### config.mk
export PLATFORM = asap7
export DESIGN_NAME = sbox_subbytes_seq
export DESIGN_NICKNAME = d
export VERILOG_FILES = /design/src/rtl/aes_sbox_pkg.sv /design/src/rtl/aes_sbox_lane.sv /design/src/rtl/sbox_subbytes_seq.sv
export SDC_FILE = /design/constraint.sdc
export NUM_CORES = 1
export LEC_CHECK = 0
export BUFFER_PORTS_ARGS = -buffer_cell BUFx2_ASAP7_75t_R
export CORE_MARGIN = 0.75
export CORE_UTILIZATION = 35
export CORNER = TC
export CTS_CLUSTER_DIAMETER = 5
export DETAILED_ROUTE_END_ITERATION = 10
export SYNTH_ARGS = -nofsm -noshare
export SYNTH_HDL_FRONTEND = slang
export SYNTH_SLANG_ARGS = --single-unit
### constraint.sdc
# times in ps, capacitances in fF
create_clock -name clk -period 840 [get_ports clk]
set_input_delay 42 -clock clk [delete_from_list [all_inputs] [get_ports clk]]
set_output_delay 42 -clock clk [all_outputs]
set_load 1 [all_outputs]
### src/rtl/aes_sbox_pkg.sv
// Shared types and helpers for the AES SubBytes sequencer: FSM state codes, state sizes,
// byte-slice helper and FIPS-197 reference S-box points.
package aes_sbox_pkg;

    localparam int AES_STATE_W = 128;
    localparam int AES_NBYTES  = 16;

    typedef logic [1:0] state_t;
    localparam state_t ST_IDLE  = 2'd0;
    localparam state_t ST_RUN   = 2'd1;
    localparam state_t ST_DRAIN = 2'd2;
    localparam state_t ST_DONE  = 2'd3;

    localparam logic [7:0] FIPS_SBOX_00 = 8'h63;
    localparam logic [7:0] FIPS_SBOX_01 = 8'h7C;
    localparam logic [7:0] FIPS_SBOX_53 = 8'hED;

    // Byte 0 is the most significant byte of the state.
    function automatic logic [7:0] aes_byte(input logic [AES_STATE_W-1:0] st, input int idx);
        return st[AES_STATE_W-1-8*idx -: 8];
    endfunction

endpackage

### src/rtl/aes_sbox_lane.sv
// One composite-field AES S-box: isomorphic map, GF(2^4) inversion, inverse map, affine.
// With SBOX_PIPE_EN defined the mapped nibble pair is registered (one cycle latency).
module aes_sbox_lane (
`ifdef SBOX_PIPE_EN
    input  logic       clk,
    input  logic       rst,
`endif
    input  logic [7:0] din,
    output logic [7:0] dout
);

    // Column i is the image of AES basis bit i; GF(16) = x^4+x+1, GF(256) = y^2+y+LAMBDA.
    localparam logic [63:0] ISO_COLS = {8'hEC, 8'h3F, 8'hD7, 8'h37, 8'h4A, 8'h40, 8'h23, 8'h01};
    localparam logic [63:0] INV_COLS = {8'h6B, 8'h04, 8'h5F, 8'hF2, 8'h50, 8'hE0, 8'h5C, 8'h01};
    localparam logic [3:0]  LAMBDA   = 4'hC;

    function automatic logic [7:0] lin_map(input logic [7:0] q, input logic [63:0] cols);
        logic [7:0] r;
        r = '0;
        for (int i = 0; i < 8; i++)
            if (q[i]) r = r ^ cols[8*i +: 8];
        return r;
    endfunction

    function automatic logic [3:0] gf4_mul(input logic [3:0] a, input logic [3:0] b);
        logic [3:0] r;
        logic [3:0] s;
        r = '0;
        s = a;
        for (int i = 0; i < 4; i++) begin
            if (b[i]) r = r ^ s;
            s = {s[2:0], 1'b0} ^ (s[3] ? 4'b0011 : 4'b0000);
        end
        return r;
    endfunction

    // a^14 == a^-1 in GF(16); zero maps to zero.
    function automatic logic [3:0] gf4_inv(input logic [3:0] a);
        logic [3:0] a2, a4, a8;
        a2 = gf4_mul(a, a);
        a4 = gf4_mul(a2, a2);
        a8 = gf4_mul(a4, a4);
        return gf4_mul(gf4_mul(a2, a4), a8);
    endfunction

    logic [7:0] mapped;
    logic [7:0] mapped_q;
    logic [3:0] ah, al, d, di;
    logic [7:0] inv8;

    assign mapped = lin_map(din, ISO_COLS);

`ifdef SBOX_PIPE_EN
    always_ff @(posedge clk or posedge rst) begin
        if (rst) mapped_q <= '0;
        else     mapped_q <= mapped;
    end
`else
    assign mapped_q = mapped;
`endif

    always_comb begin
        ah   = mapped_q[7:4];
        al   = mapped_q[3:0];
        d    = gf4_mul(gf4_mul(ah, ah), LAMBDA) ^ gf4_mul(ah, al) ^ gf4_mul(al, al);
        di   = gf4_inv(d);
        inv8 = lin_map({gf4_mul(ah, di), gf4_mul(ah ^ al, di)}, INV_COLS);
        dout = inv8 ^ {inv8[6:0], inv8[7]} ^ {inv8[5:0], inv8[7:6]}
                    ^ {inv8[4:0], inv8[7:5]} ^ {inv8[3:0], inv8[7:4]} ^ 8'h63;
    end

endmodule

### src/rtl/sbox_subbytes_seq.sv
// AES SubBytes sequencer: streams a 128-bit state LANES bytes/cycle through S-box lanes,
// result after 16/LANES cycles (+1 with SBOX_PIPE_EN); holds result until out_ready.
module sbox_subbytes_seq
    import aes_sbox_pkg::*;
#(
    parameter int LANES = 1,
    parameter int XLEN  = 8
) (
    input  logic                   clk,
    input  logic                   rst,
    input  logic                   in_valid,
    output logic                   in_ready,
    input  logic [AES_STATE_W-1:0] in_state,
    output logic                   out_valid,
    input  logic                   out_ready,
    output logic [AES_STATE_W-1:0] out_state,
    output logic                   busy
);

    localparam int NGROUP = AES_NBYTES / LANES;
    localparam int CNT_W  = (NGROUP > 1) ? $clog2(NGROUP) : 1;

    state_t                 state;
    logic [CNT_W-1:0]       cnt;
    logic [AES_STATE_W-1:0] work;
    logic [AES_STATE_W-1:0] result;
    logic                   last_grp;
    logic [XLEN-1:0]        lane_in  [LANES];
    logic [XLEN-1:0]        lane_out [LANES];
    logic                   wr_en;
    logic [CNT_W-1:0]       wr_grp;

    assign last_grp = (cnt == CNT_W'(NGROUP - 1));

    for (genvar l = 0; l < LANES; l++) begin : g_lane
        assign lane_in[l] = aes_byte(work, int'(cnt) * LANES + l);
        aes_sbox_lane u_lane (
`ifdef SBOX_PIPE_EN
            .clk  (clk),
            .rst  (rst),
`endif
            .din  (lane_in[l]),
            .dout (lane_out[l])
        );
    end

    // With the lane pipeline, results land one cycle after their group was fed.
`ifdef SBOX_PIPE_EN
    always_ff @(posedge clk or posedge rst) begin
        if (rst) begin
            wr_en  <= 1'b0;
            wr_grp <= '0;
        end else begin
            wr_en  <= (state == ST_RUN);
            wr_grp <= cnt;
        end
    end
`else
    assign wr_en  = (state == ST_RUN);
    assign wr_grp = cnt;
`endif

    always_ff @(posedge clk or posedge rst) begin
        if (rst) begin
            state <= ST_IDLE;
            cnt   <= '0;
            work  <= '0;
        end else begin
            case (state)
                ST_IDLE: if (in_valid) begin
                    work  <= in_state;
                    cnt   <= '0;
                    state <= ST_RUN;
                end
                ST_RUN: begin
                    if (last_grp) begin
`ifdef SBOX_PIPE_EN
                        state <= ST_DRAIN;
`else
                        state <= ST_DONE;
`endif
                    end else begin
                        cnt <= cnt + CNT_W'(1);
                    end
                end
                ST_DRAIN: state <= ST_DONE;
                ST_DONE:  if (out_ready) state <= ST_IDLE;
                default:  state <= ST_IDLE;
            endcase
        end
    end

    always_ff @(posedge clk or posedge rst) begin
        if (rst) begin
            result <= '0;
        end else if (wr_en) begin
            for (int l = 0; l < LANES; l++)
                result[AES_STATE_W-1-8*(int'(wr_grp)*LANES+l) -: 8] <= lane_out[l];
        end
    end

    assign in_ready  = (state == ST_IDLE);
    assign out_valid = (state == ST_DONE);
    assign busy      = (state != ST_IDLE);
    assign out_state = result;

endmodule

### Yosys cells after proc, flatten, opt, wreduce, memory -nomap -nowiden

Cells that the tools add are included.
W data, S select, Z words.

| storage, ports and cells | value |
|---|---|
| bits in registers | 262 |
| input port bits | 132 |
| word-level logic and storage cells | 189 |

| operators by class | value |
|---|---|
| $add $sub $neg | 3 |
| equal/unequal tests | 8 |
| shift-type cells | 3 |
| mux-type cells | 88 |
| bitwise operators | 77 |
| reduce and logical (&&, ||, !) cells | 6 |

Operators by type and width:

| kind | count |
|---|---|
| $xor A4 B4 Y4 | 58 |
| $mux W4 | 42 |
| $shift A8 B33 Y135 const A | 1 |
| $shiftx A135 B8 Y8 | 1 |
| $shiftx A8 B33 Y135 | 1 |
| $bwmux W128 | 1 |
| $mux W2 | 27 |
| $mux W7 | 6 |
| $neg A8 Y33 | 1 |
| $mux W8 | 4 |
| $xor A8 B8 Y8 | 4 |
| $not A5 Y5 | 4 |
| $mux W6 | 3 |
| $not A6 Y6 | 2 |
| $pmux W2 S4 | 1 |
| $pmux W4 S2 | 1 |
| $sub A7 B7 Y8 const A | 1 |
| $ne A2 B2 Y1 const B | 3 |
| $not A5 Y6 | 1 |
| $reduce_and A3 Y1 | 2 |
| $add A4 B1 Y4 const B | 1 |
| $eq A2 B2 Y1 const B | 2 |
| $eq A4 B4 Y1 const B | 1 |
| $not A1 Y4 const A | 1 |
| 14 further kinds | 16 |

### Depth between registers and ports, before layout

Gate-level depths: netlist (run 1).

| logic depth | value |
|---|---|
| depth in word-level cells | 92 |
| gate-level depth with buffers | 26 |
| depth with buffers taken out | 19 |

### Modules after synthesis

Synthesis (run 1) repeated with hierarchy kept, for this count alone.

| second synthesis, totals | value |
|---|---|
| cell total of the unflattened synthesis | 1,524 |
| area, all modules | 217.679 um2 |

By module, submodules not included:

| module | times used | cells an instance | area an instance (um2) | sequential area each (um2) |
|---|---|---|---|---|
| sbox_subbytes_seq | 1 | 1,268 | 186.332 | 99.319 |
| aes_sbox_lane | 1 | 256 | 31.347 | 0.000 |

### Worst setup path after synthesis (run 1)

OpenSTA, ideal clock, no wires.

| timing | value |
|---|---|
| kind | reg2reg |
| from | register cnt[0] |
| to | register result[113], in the netlist out_state[113] |
| library setup time | 18.9 ps |
| arrival | 803.5 ps |
| required time | 821.1 ps |
| slack | 17.6 ps |
| cell stages (with the launch flop) | 24 |
| cell sequence | DFFASRHQNx1 -> BUFx6f -> BUFx12f -> BUFx4f -> OA211x2 -> OR3x1 -> AO32x1 -> XNOR2x2 -> XNOR2x2 -> XNOR2x1 -> OAI21x1 -> AO32x1 -> XNOR2x2 -> BUFx3 -> OA21x2 -> OR3x1 -> OA211x2 -> XOR2x2 -> XNOR2x1 -> XOR2x2 -> XNOR2x1 -> XOR2x2 -> BUFx6f -> OA21x2 |

| on the way | value |
|---|---|
| word-level cells in the longest chain between the ends | 81 |
| elaborated cells between the ends (all ways) | 161 |
| those cells by class | 2 x add/sub; 3 x shift; 81 x mux; 75 x bitwise |

Ends and longest elaborated chain:

| what | RTL line | RTL |
|---|---|---|
| from (decl) | sbox_subbytes_seq.sv:24 | `logic [CNT_W-1:0] cnt;` |
| from (signal assigned) | sbox_subbytes_seq.sv:83 | `cnt <= cnt + CNT_W'(1);` |
| $sub A7 B7 Y8 * | aes_sbox_pkg.sv:20, sbox_subbytes_seq.sv:98 |  |
| branches (longest 79 deep; another with $shiftx A135 B8 Y8) | n/a |  |
| $bwmux W128 * | sbox_subbytes_seq.sv:98 | `result[AES_STATE_W-1-8*(int'(wr_grp)*LANES+l) -: 8] <= lane_out[l];` |
| to (signal, indexed assignment) | sbox_subbytes_seq.sv:98 |  |
| to (decl) | sbox_subbytes_seq.sv:26 | `logic [AES_STATE_W-1:0] result;` |

Mark *: on every way between the ends.
A chain may end at the register's enable or synchronous reset.

### Final worst setup path (run 1)

| timing | value |
|---|---|
| from | register cnt[1] |
| to | register result[92], in the netlist out_state[92] |

Same word-level chain as after synthesis.

==> metrics.md, run 1 <==
| Metric | Value |
|---|---|
| Status | complete, no violations |
| Nets@finish | 2,597 |
| Share of cells above drive strength 1 | 50.4% |
| Slew @ Worst Pin | 309 ps |
| CP max-delay cell | DFFASRHQNx1 |
| TritonCTS clock tree | done |
| Final HPWL DP | 4350 um |
| Setup TNS | 0 ps |
| Max-slew violations | 0 |
| Deepest clock path buffer count | 3 |
| GP Congestion | 0.577 |
| Vias | 18,100 |
| Top-area cell type share of the netlist area | 43.7% |
| Post-route insts no fill | 2,733 |
| Yosys warning count | 1 |
| Critical path type | reg2reg |
| Grt total ovfl | 0 |
| Post-route cell area | 306 um2 |
| H-tree levels | 2 |
| Clock Latency Late Sink | 94 ps |
| Die Y | 27.0 um |
| Synthesis-to-layout area growth | 34.5% |
| Area of the multi-input gates | 109 um2 |
| Largest net degree at the start of global routing | 113 |
| Core Box Area | 646 um2 |
| Max_slew headroom | 3.45% |
| Post-Place Cell Area | 264 um2 |
| Tot GR Track Use | 9.82% |
| Initial core utilization | 35.2% |
| Commonest cells after routing, fill and taps aside | 529 x BUFx2, 262 x DFFASRHQNx1, 262 x TIEHIx1 |
| RSZ-0062 raised after global routing | true |
| I/O Pins | 263 |
| Synth top area cells | DFFASRHQNx1 44%, OA21x2 12%, NAND2x1 8.1%, INVx1 4.2%, AO21x1 3.7% |
| I/O Buffers | 262 |
| CTS buffer count | 42 |
| Drt pass-1 iters | 4 |
| Synth cell types | 44 |
| CP arrival | 899 ps |
| Antenna diodes | 0 |
| Crit path max fanout | 16 |
| Final Util | 47.3% |
| Final WL | 6120 um |
| Fmax | 1200 MHz |
| Cell Area, Synth | 227 um2 |
| Crit share post-route | 98.9% |
| HP Class | in2reg |
| CP peak stage delay | 63 ps |
| Seq/Total Area, Yosys | 43.7% |
| Die ar. | 728 um2 |
| Final hold violation count | 0 |
| Crit path max-delay family | XOR/XNOR gates |
| Crit start category | register |
| Skew final | 10.7 ps |
| Global-route wire length before repair | 9220 um |
| WP data required | 908 ps |
| Yosys reg bits | 262 |
| Top cell type by total area after synthesis | DFFASRHQNx1 |
| Register Area | 99.3 um2 |
| Die X | 27.0 um |
| Setup-failing EPs final | 0 |
| Residual DRC | 0 |
| FILL cells | 3,206 |
| Average size of a mapped cell | 0.139 um2 |
| Clk Tree Root Cell | BUFx8 |
| Antenna Nets Post-Route | 0 |
| WL/cell | 2.24 um |
| Placed insts | 2,362 |
| Number of DRC markers in iteration 0 | 416 |
| Main flop type after synthesis | DFFASRHQNx1 |
| Crit path top cell by count | XNOR2x2 |
| MaxCap Viol Count | 0 |
| Worst path cell trace | BUFx10 -> BUFx6f -> BUFx12f -> OA211x2 -> OR4x1 -> AO32x1 -> XNOR2x2 -> BUFx6f -> AND3x1 -> AO21x1 -> XNOR2x2 -> XNOR2x2 -> XNOR2x2 -> BUFx3 -> OR3x1 -> AO32x1 -> AO221x1 -> XOR2x2 -> XNOR2x1 -> XNOR2x1 -> XNOR2x2 -> OA21x2 |
| Rows | 94 |
| Via/cell ratio | 6.61 |
| Reg clk slew, reported paths | 12 ps |
| Asr flop ratio synth | 100% |
| Worst path bufs/invs | 5 |
| Commonest non-fill, non-tap cell in the layout | BUFx2 |
| Min cycle time layout | 831 ps |
| Vias in the first global route | 16,600 |
| Mapped Cells | 1,633 |
| CP Capture Type | register |
| CTS Sinks | 262 |
## area by class of cell
| type | count | area share (%) |
|---|---|---|
| Sequential cell | 262 | 32.5 |
| Tie cell | 262 | 3.75 |
| Clock inverter | 19 | 0.840 |
| Multi-Input combinational cell | 1030 | 35.6 |
| Timing Repair Buffer | 647 | 16.9 |
| Tap cell | 236 | 2.25 |
| Clock buffer | 57 | 5.02 |
| Inverter | 220 | 3.17 |
## flip-flops by register name (all words and copies together) (netlist names)
register	flops
cnt	4
out_state	128
state	2
work	128
## layer usage
layer | global-route usage, % | up-vias | wire [um]
M7 | 0 | - | 0
M6 | 0 | 0 | 0
M5 | 1.63 | 0 | 130
M4 | 2.22 | 157 | 566
M3 | 20.4 | 1109 | 3080
M2 | 23.6 | 10000 | 2340
M1 | - | 6753 | -
## worst register-to-register path, stage delays in order (launching register included)
cell         delay [ps]
DFFASRHQNx1          63
BUFx10               31
BUFx6f               23
BUFx12f              29
OA211x2              37
OR4x1                37
AO32x1               39
XNOR2x2              36
BUFx6f               24
AND3x1               27
AO21x1               18
XNOR2x2              36
XNOR2x2              31
XNOR2x2              54
BUFx3                38
OR3x1                31
AO32x1               32
AO221x1              30
XOR2x2               36
XNOR2x1              27
XNOR2x1              32
XNOR2x2              57
OA21x2               38
## cell usage after synthesis (all sizes together), types with 6 or more instances
library cell and count:
AO22 9, BUF 125, OR4 7, AO31 10, AO32 15, AO21 98, OAI21 8, AOI21 7
INV 220, XOR2 22, OR3 34, AND3 27, XNOR2 54, NOR2 33, AND2 40, DFFASRHQN 262
OA211 61, OA31 6, AO221 21, OR2 77, OA21 259, NAND2 212
## path summary, 6_finish.rpt
check	from	to	slack (ps)	cells past startpoint
setup / recovery	cnt[1]$_DFFE_PP0P_	out_state[92]$_DFFE_PP0P_	9	22
hold / removal	in_state[5]	work[5]$_DFFE_PP0P_	6	4
setup reg to reg	cnt[1]$_DFFE_PP0P_	out_state[92]$_DFFE_PP0P_	9	22
hold reg to reg	work[68]$_DFFE_PP0P_	work[68]$_DFFE_PP0P_	70	2
max in group asynchronous	rst	work[71]$_DFFE_PP0P_	646	5
min in group asynchronous	rst	out_state[11]$_DFFE_PP0P_	8	4
## kinds of logic after synthesis
family	after synthesis	synth area share (%)
fa+ha+maj	1	0.0577
other cells	1	0.0192
buf+inv	345	8.91
xor+xnor	76	5.44
simple gates	435	17.0
compound gates	513	24.9
flops	262	43.7
## what timing repair did
action                                  CTS  global route
setup buffers                             0            25
resized for setup                         0            16
endpoints found under the hold margin   180             0
hold buffers                            264             0
endpoints found under the setup margin    0           110
## per-stage QoR
stage / worst slack (ps) / hold slack (ps)
2_1_floorplan: 17.6 / 38.2
4_1_cts: 7.10 / 0.896
3_5_place_dp: 12.0 / 59.1
5_1_grt: -3.02 / 1.21
6_report: 8.88 / 5.83
3_3_place_gp: 15.2 / 58.9
Power of run 1 is left out: the tool's default activity adds up to more than one toggle a clock period on the data nets, which glitch-free logic cannot reach.
==> run 2: changes to the inputs <==
Settings changed: REMOVE_ABC_BUFFERS from default to 1.
==> metrics.md, run 2 (synthesis gave the netlist of run 1 again) <==
| Metric | Value |
|---|---|
| Status | finished, violations left |
| Failing checks | hold timing |
| HP Class | in2async |
| CTS Sinks | 262 (unchanged) |
| FF-to-FF End | out_state[57]$_DFFE_PP0P_ |
| Initial core utilization | 35.2% (unchanged) |
| Post-route cell area | 307 um2 (+0.42%) |
| DR WL M3 | 2920 um (-5.4%) |
| CP max-delay cell | DFFASRHQNx1 |
| Setup-failing EPs final | 0 (unchanged) |
| Post-Place Cell Area | 261 um2 (-1.1%) |
| Placed insts | 2,333 (-1.2%) |
| Min cycle time layout | 831 ps (-0.125 ps) |
| Worst reg2reg path depth | 23 (+4.5%) |
| CP peak stage delay | 74 ps (+10 ps) |
| Worst path cell trace | BUFx6f -> BUFx12f -> NAND2x1 -> OA211x2 -> OR3x1 -> AO32x2 -> XOR2x2 -> XNOR2x2 -> XNOR2x2 -> OR2x2 -> AO32x1 -> XNOR2x2 -> BUFx3 -> AND2x2 -> AO221x1 -> AO21x1 -> XOR2x1 -> XNOR2x2 -> XNOR2x2 -> XNOR2x1 -> XOR2x2 -> BUFx6f -> OA21x2 |
| Crit share post-route | 98.9% (about the same) |
| Critical path type | reg2reg |
| Max-slew violations | 0 (unchanged) |
| Crit path max fanout | 11 (-5) |
| Vias | 18,400 (+1.8%) |
| Rows | 94 (unchanged) |
| Final hold violation count | 1 (+1) |
| H-tree levels | 2 (unchanged) |
| Tot GR Track Use | 9.71% (-0.10 points) |
| CP arrival | 900 ps (about the same) |
| Nets@finish | 2,603 (+0.23%) |
| Global-route wire length before repair | 9190 um (-0.25%) |
| Setup TNS | 0 ps (unchanged) |
| CP Capture Type | register |
| Post-route insts no fill | 2,740 (+0.26%) |
| Min Hold Slack | -3.57 ps (-9.40 ps) |
| I/O Pins | 263 (unchanged) |
| Clk Tree Root Cell | BUFx8 |
| R2R Setup Slk | 9 ps (about the same) |
| Die X | 27.0 um (unchanged) |
| Drt pass-1 iters | 4 (unchanged) |
| Die Y | 27.0 um (unchanged) |
| Fmax | 1200 MHz (about the same) |
| Die ar. | 728 um2 (unchanged) |
| Grt total ovfl | 0 (unchanged) |
| Commonest non-fill, non-tap cell in the layout | BUFx2 |
| Synthesis-to-layout area growth | 35.0% |
| Number of DRC markers in iteration 0 | 416 (unchanged) |
| Crit path top cell by count | XNOR2x2 |
| Crit start category | register |
| Max_slew headroom | 7.73% (+4.3 points) |
| WP data required | 909 ps (about the same) |
| WL/cell | 2.20 um (-1.7%) |
| Share of cells above drive strength 1 | 50.4% (about the same) |
| WL M2 | 2340 um (-0.17%) |
| GP Congestion | 0.562 (-2.6%) |
| Final HPWL DP | 4060 um (-6.7%) |
| Deepest clock path buffer count | 3 (unchanged) |
| Residual DRC | 0 (unchanged) |
| Worst path bufs/invs | 4 (-1) |
| FF-to-FF Start | cnt[1]$_DFFE_PP0P_ |
| Reg clk slew, reported paths | 11 ps (about the same) |
| FILL cells | 3,242 (+1.1%) |
| M4 Wirelength | 616 um (+8.8%) |
| CTS buffer count | 44 (+4.8%) |
| Slew @ Worst Pin | 295 ps (-13.7 ps) |
| Antenna Nets Post-Route | 0 (unchanged) |
| Final WL | 6030 um (-1.4%) |
| MaxCap Viol Count | 0 (unchanged) |
| RSZ-0062 raised after global routing | true |
| Largest net degree at the start of global routing | 126 (+12%) |
| Skew final | 11.8 ps (+1.13 ps) |
| Core Box Area | 646 um2 (unchanged) |
| Via/cell ratio | 6.71 (+1.5%) |
| TritonCTS clock tree | done |
| I/O Buffers | 262 (unchanged) |
| Commonest cells after routing, fill and taps aside | 545 x BUFx2, 262 x DFFASRHQNx1, 262 x TIEHIx1 |
| Clock Latency Late Sink | 96 ps (+2 ps) |
| Vias in the first global route | 16,800 (+1.1%) |
| Antenna diodes | 0 (unchanged) |
| Crit path max-delay family | XOR/XNOR gates |
==> run 2: cell types whose count changed in the layout (fill, tap and decap cells not counted), moves of 3 or more <==
cell,before,now
BUFx3,80,70
INVx3,3,6
BUFx8,11,7
BUFx2,529,545
BUFx10,6,2
==> run 2: tightest hold or removal path, delay by kind of cell <==
kind	cells	cell delay [ps]
buf+inv	4	88
==> run 2: final cells by class <==
cell class | instances | area (um2) | area share, %
well taps | 236 | 6.88 | 2.24
clock inverters | 29 | 4.32 | 1.41
inverters | 220 | 9.70 | 3.16
repair buffers | 650 | 51.7 | 16.9
multi-input cells | 1031 | 109 | 35.5
clock buffers | 50 | 14.4 | 4.69
tie cells | 262 | 11.5 | 3.73
flip-flops and latches | 262 | 99.3 | 32.4
==> run 2: worst max path at each step <==
stage | start | slack, ps | endpoint | depth (start not counted)
global route | cnt[1]$_DFFE_PP0P_ | -5 | out_state[41]$_DFFE_PP0P_ | 23
detailed placement | cnt[0]$_DFFE_PP0P_ | -14 | out_state[18]$_DFFE_PP0P_ | 22
global placement | cnt[0]$_DFFE_PP0P_ | -11 | out_state[18]$_DFFE_PP0P_ | 22
CTS | cnt[0]$_DFFE_PP0P_ | 4 | out_state[34]$_DFFE_PP0P_ | 23
floorplan | cnt[1]$_DFFE_PP0P_ | -465 | out_state[65]$_DFFE_PP0P_ | 19
finish | cnt[1]$_DFFE_PP0P_ | 9 | out_state[57]$_DFFE_PP0P_ | 23
==> run 2: per-layer routing <==
metal,GRT usage [%],part of all wire (%),up-vias
M1,-,-,6761
M2,23.5,39,10200
M3,19.6,48,1249
M4,2.51,10,181
M5,1.86,2.7,0
M6,0,0,0
M7,0,0,-
==> run 2: stage by stage <==
step / worst slack [ps] / utilization, %
3_5_place_dp: -14.5 / 40.5
6_report: 9.01 / 47.5
2_1_floorplan: -465 / -
3_3_place_gp: -11.4 / 40.5
5_1_grt: -5.27 / 47.5
4_1_cts: 3.81 / 46.9
==> run 2: timing repair <==
item | in CTS | in global routing
resized for setup | 6 | 25
pin swaps | 10 | 30
endpoints found under the setup margin | 80 | 122
setup buffers | 14 | 22
endpoints found under the hold margin | 178 | 13
hold buffers | 277 | 4
cloned | 6 | 4
Power of run 2 is left out for the same reason.
==> run 3: changes to the inputs <==
Settings changed: HOLD_SLACK_MARGIN from default to 5.0.
==> metrics.md, run 3 (synthesis gave the netlist of run 1 again) <==
| Metric | Value |
|---|---|
| Status | finished, violations left |
| Failing checks | slew limit |
| Worst path bufs/invs | 4 (unchanged) |
| Synthesis-to-layout area growth | 38.1% |
| Reg clk slew, reported paths | 11 ps (about the same) |
| Grt total ovfl | 0 (unchanged) |
| Slew @ Worst Pin | 353 ps (+57.9 ps) |
| Via/cell ratio | 6.59 (-1.8%) |
| Commonest non-fill, non-tap cell in the layout | BUFx2 |
| RSZ-0062 raised after global routing | true |
| Antenna Nets Post-Route | 0 (unchanged) |
| Min cycle time layout | 833 ps (+1.95 ps) |
| Antenna diodes | 0 (unchanged) |
| I/O Buffers | 262 (unchanged) |
| Area of the multi-input gates | 109 um2 (unchanged) |
| FILL cells | 3,219 (-0.71%) |
| Number of DRC markers in iteration 0 | 376 (-9.6%) |
| Share of cells above drive strength 1 | 52.3% (+1.9 points) |
| CP arrival | 902 ps (+2 ps) |
| Crit path max fanout | 11 (unchanged) |
| Core Box Area | 646 um2 (unchanged) |
| Fmax | 1200 MHz (-0.23%) |
| Crit start category | register |
| Crit path top cell by count | XNOR2x2 |
| MaxCap Viol Count | 0 (unchanged) |
| TritonCTS clock tree | done |
| Drt pass-1 iters | 4 (unchanged) |
| CP Capture Type | register |
| CTS Sinks | 262 (unchanged) |
| Rows | 94 (unchanged) |
| HP Class | in2reg |
| Nets@finish | 2,704 (+3.9%) |
| Register Area | 99.3 um2 (unchanged) |
| Vias | 18,700 (+1.8%) |
| CP peak stage delay | 74 ps (about the same) |
| Final WL | 6200 um (+2.8%) |
| Max_slew headroom | -10.4% (-18 points) |
| Final HPWL DP | 4060 um (unchanged) |
| WL M2 | 2330 um (-0.17%) |
| Min Hold Slack | 7.48 ps (+11.0 ps) |
| I/O Pins | 263 (unchanged) |
| Post-place setup slack | -14.5 ps (unchanged) |
| Tot GR Track Use | 9.95% (+0.23 points) |
| Residual DRC | 0 (unchanged) |
| WP data required | 909 ps (about the same) |
| Max-slew violations | 52 (+52) |
| Vias in the first global route | 17,300 (+3.2%) |
| CP max-delay cell | DFFASRHQNx1 |
| Global-route wire length before repair | 9410 um (+2.4%) |
| Critical path type | reg2reg |
| CTS buffer count | 44 (unchanged) |
| WL/cell | 2.18 um (-0.87%) |
| R2R Setup Slk | 7 ps (-2 ps) |
| Clock Latency Late Sink | 96 ps (about the same) |
| Top routing layer used | M5 |
| Die X | 27.0 um (unchanged) |
| Worst path cell trace | BUFx6f -> BUFx12f -> NAND2x1 -> OA211x2 -> OR3x1 -> AO32x2 -> XOR2x2 -> XNOR2x2 -> XNOR2x2 -> OR2x2 -> AO32x1 -> XNOR2x2 -> BUFx3 -> AND2x2 -> AO221x1 -> AO21x1 -> XOR2x1 -> XNOR2x2 -> XNOR2x2 -> XNOR2x1 -> XOR2x2 -> BUFx6f -> OA21x2 |
| Commonest cells after routing, fill and taps aside | 647 x BUFx2, 262 x DFFASRHQNx1, 262 x TIEHIx1 |
| GP Congestion | 0.562 (unchanged) |
| M4 Wirelength | 645 um (+4.7%) |
| Die Y | 27.0 um (unchanged) |
| Crit path max-delay family | XOR/XNOR gates |
| Final hold violation count | 0 (-1) |
| DR WL M3 | 3060 um (+4.9%) |
| Deepest clock path buffer count | 3 (unchanged) |
| Largest net degree at the start of global routing | 126 (unchanged) |
| Worst setup margin | 7.06 ps (-1.95 ps) |
| Setup-failing EPs final | 0 (unchanged) |
| Initial core utilization | 35.2% (unchanged) |
| H-tree levels | 2 (unchanged) |
| Skew final | 11.2 ps (-0.562 ps) |
| Die ar. | 728 um2 (unchanged) |
| Crit share post-route | 99.2% (+0.23 points) |
| Clk Tree Root Cell | BUFx8 |
## run 3: stage by stage
stage                     util, %  cells  TNS [ps]  cell area (um2)
after floorplan                 -   1769    -53553              228
after global placement       40.5   2333      -379              261
after detailed placement     40.5   2333      -542              261
after CTS                    47.9   2801         0              309
after global routing         48.6   2841      -130              314
final                        48.6   2841         0              314
## run 3: routing by layer
layer | GRT usage, % | vias up
M4 | 2.52 | 190
M7 | 0 | -
M2 | 23.7 | 10300
M5 | 1.87 | 0
M6 | 0 | 0
M1 | - | 6964
M3 | 20.4 | 1281
## run 3: layout make-up
class / count / share of cell area, %
tie cells: 262 / 3.65
clock inverters: 29 / 1.38
repair buffers: 751 / 18.7
well taps: 236 / 2.19
inverters: 220 / 3.09
clock buffers: 50 / 4.59
multi-input cells: 1031 / 34.7
flip-flops and latches: 262 / 31.6
## run 3: final timing paths
| path | startpoint | cells past startpoint | end |
|---|---|---|---|
| worst max-delay path | cnt[1]$_DFFE_PP0P_ | 23 | out_state[41]$_DFFE_PP0P_ |
| worst min-delay path | in_state[38] | 4 | work[38]$_DFFE_PP0P_ |
| worst max register to register | cnt[1]$_DFFE_PP0P_ | 23 | out_state[41]$_DFFE_PP0P_ |
| worst min register to register | out_state[71]$_DFFE_PP0P_ | 2 | out_state[71]$_DFFE_PP0P_ |
| max in group asynchronous | rst | 6 | work[70]$_DFFE_PP0P_ |
| min in group asynchronous | rst | 5 | out_state[43]$_DFFE_PP0P_ |
## run 3: timing repair
action | 4_1_cts | 5_1_grt
resized for setup | 6 | 25
hold buffers | 369 | 14
cloned | 6 | 4
hold endpoints to repair | 210 | 14
setup endpoints to repair | 80 | 122
pin swaps | 10 | 29
setup buffers | 14 | 22
## run 3: worst min-delay path: stages
cell and delay, ps:
BUFx2 15, BUFx2 18, BUFx2 18, OA21x2 23
Power of run 3 is left out for the same reason.
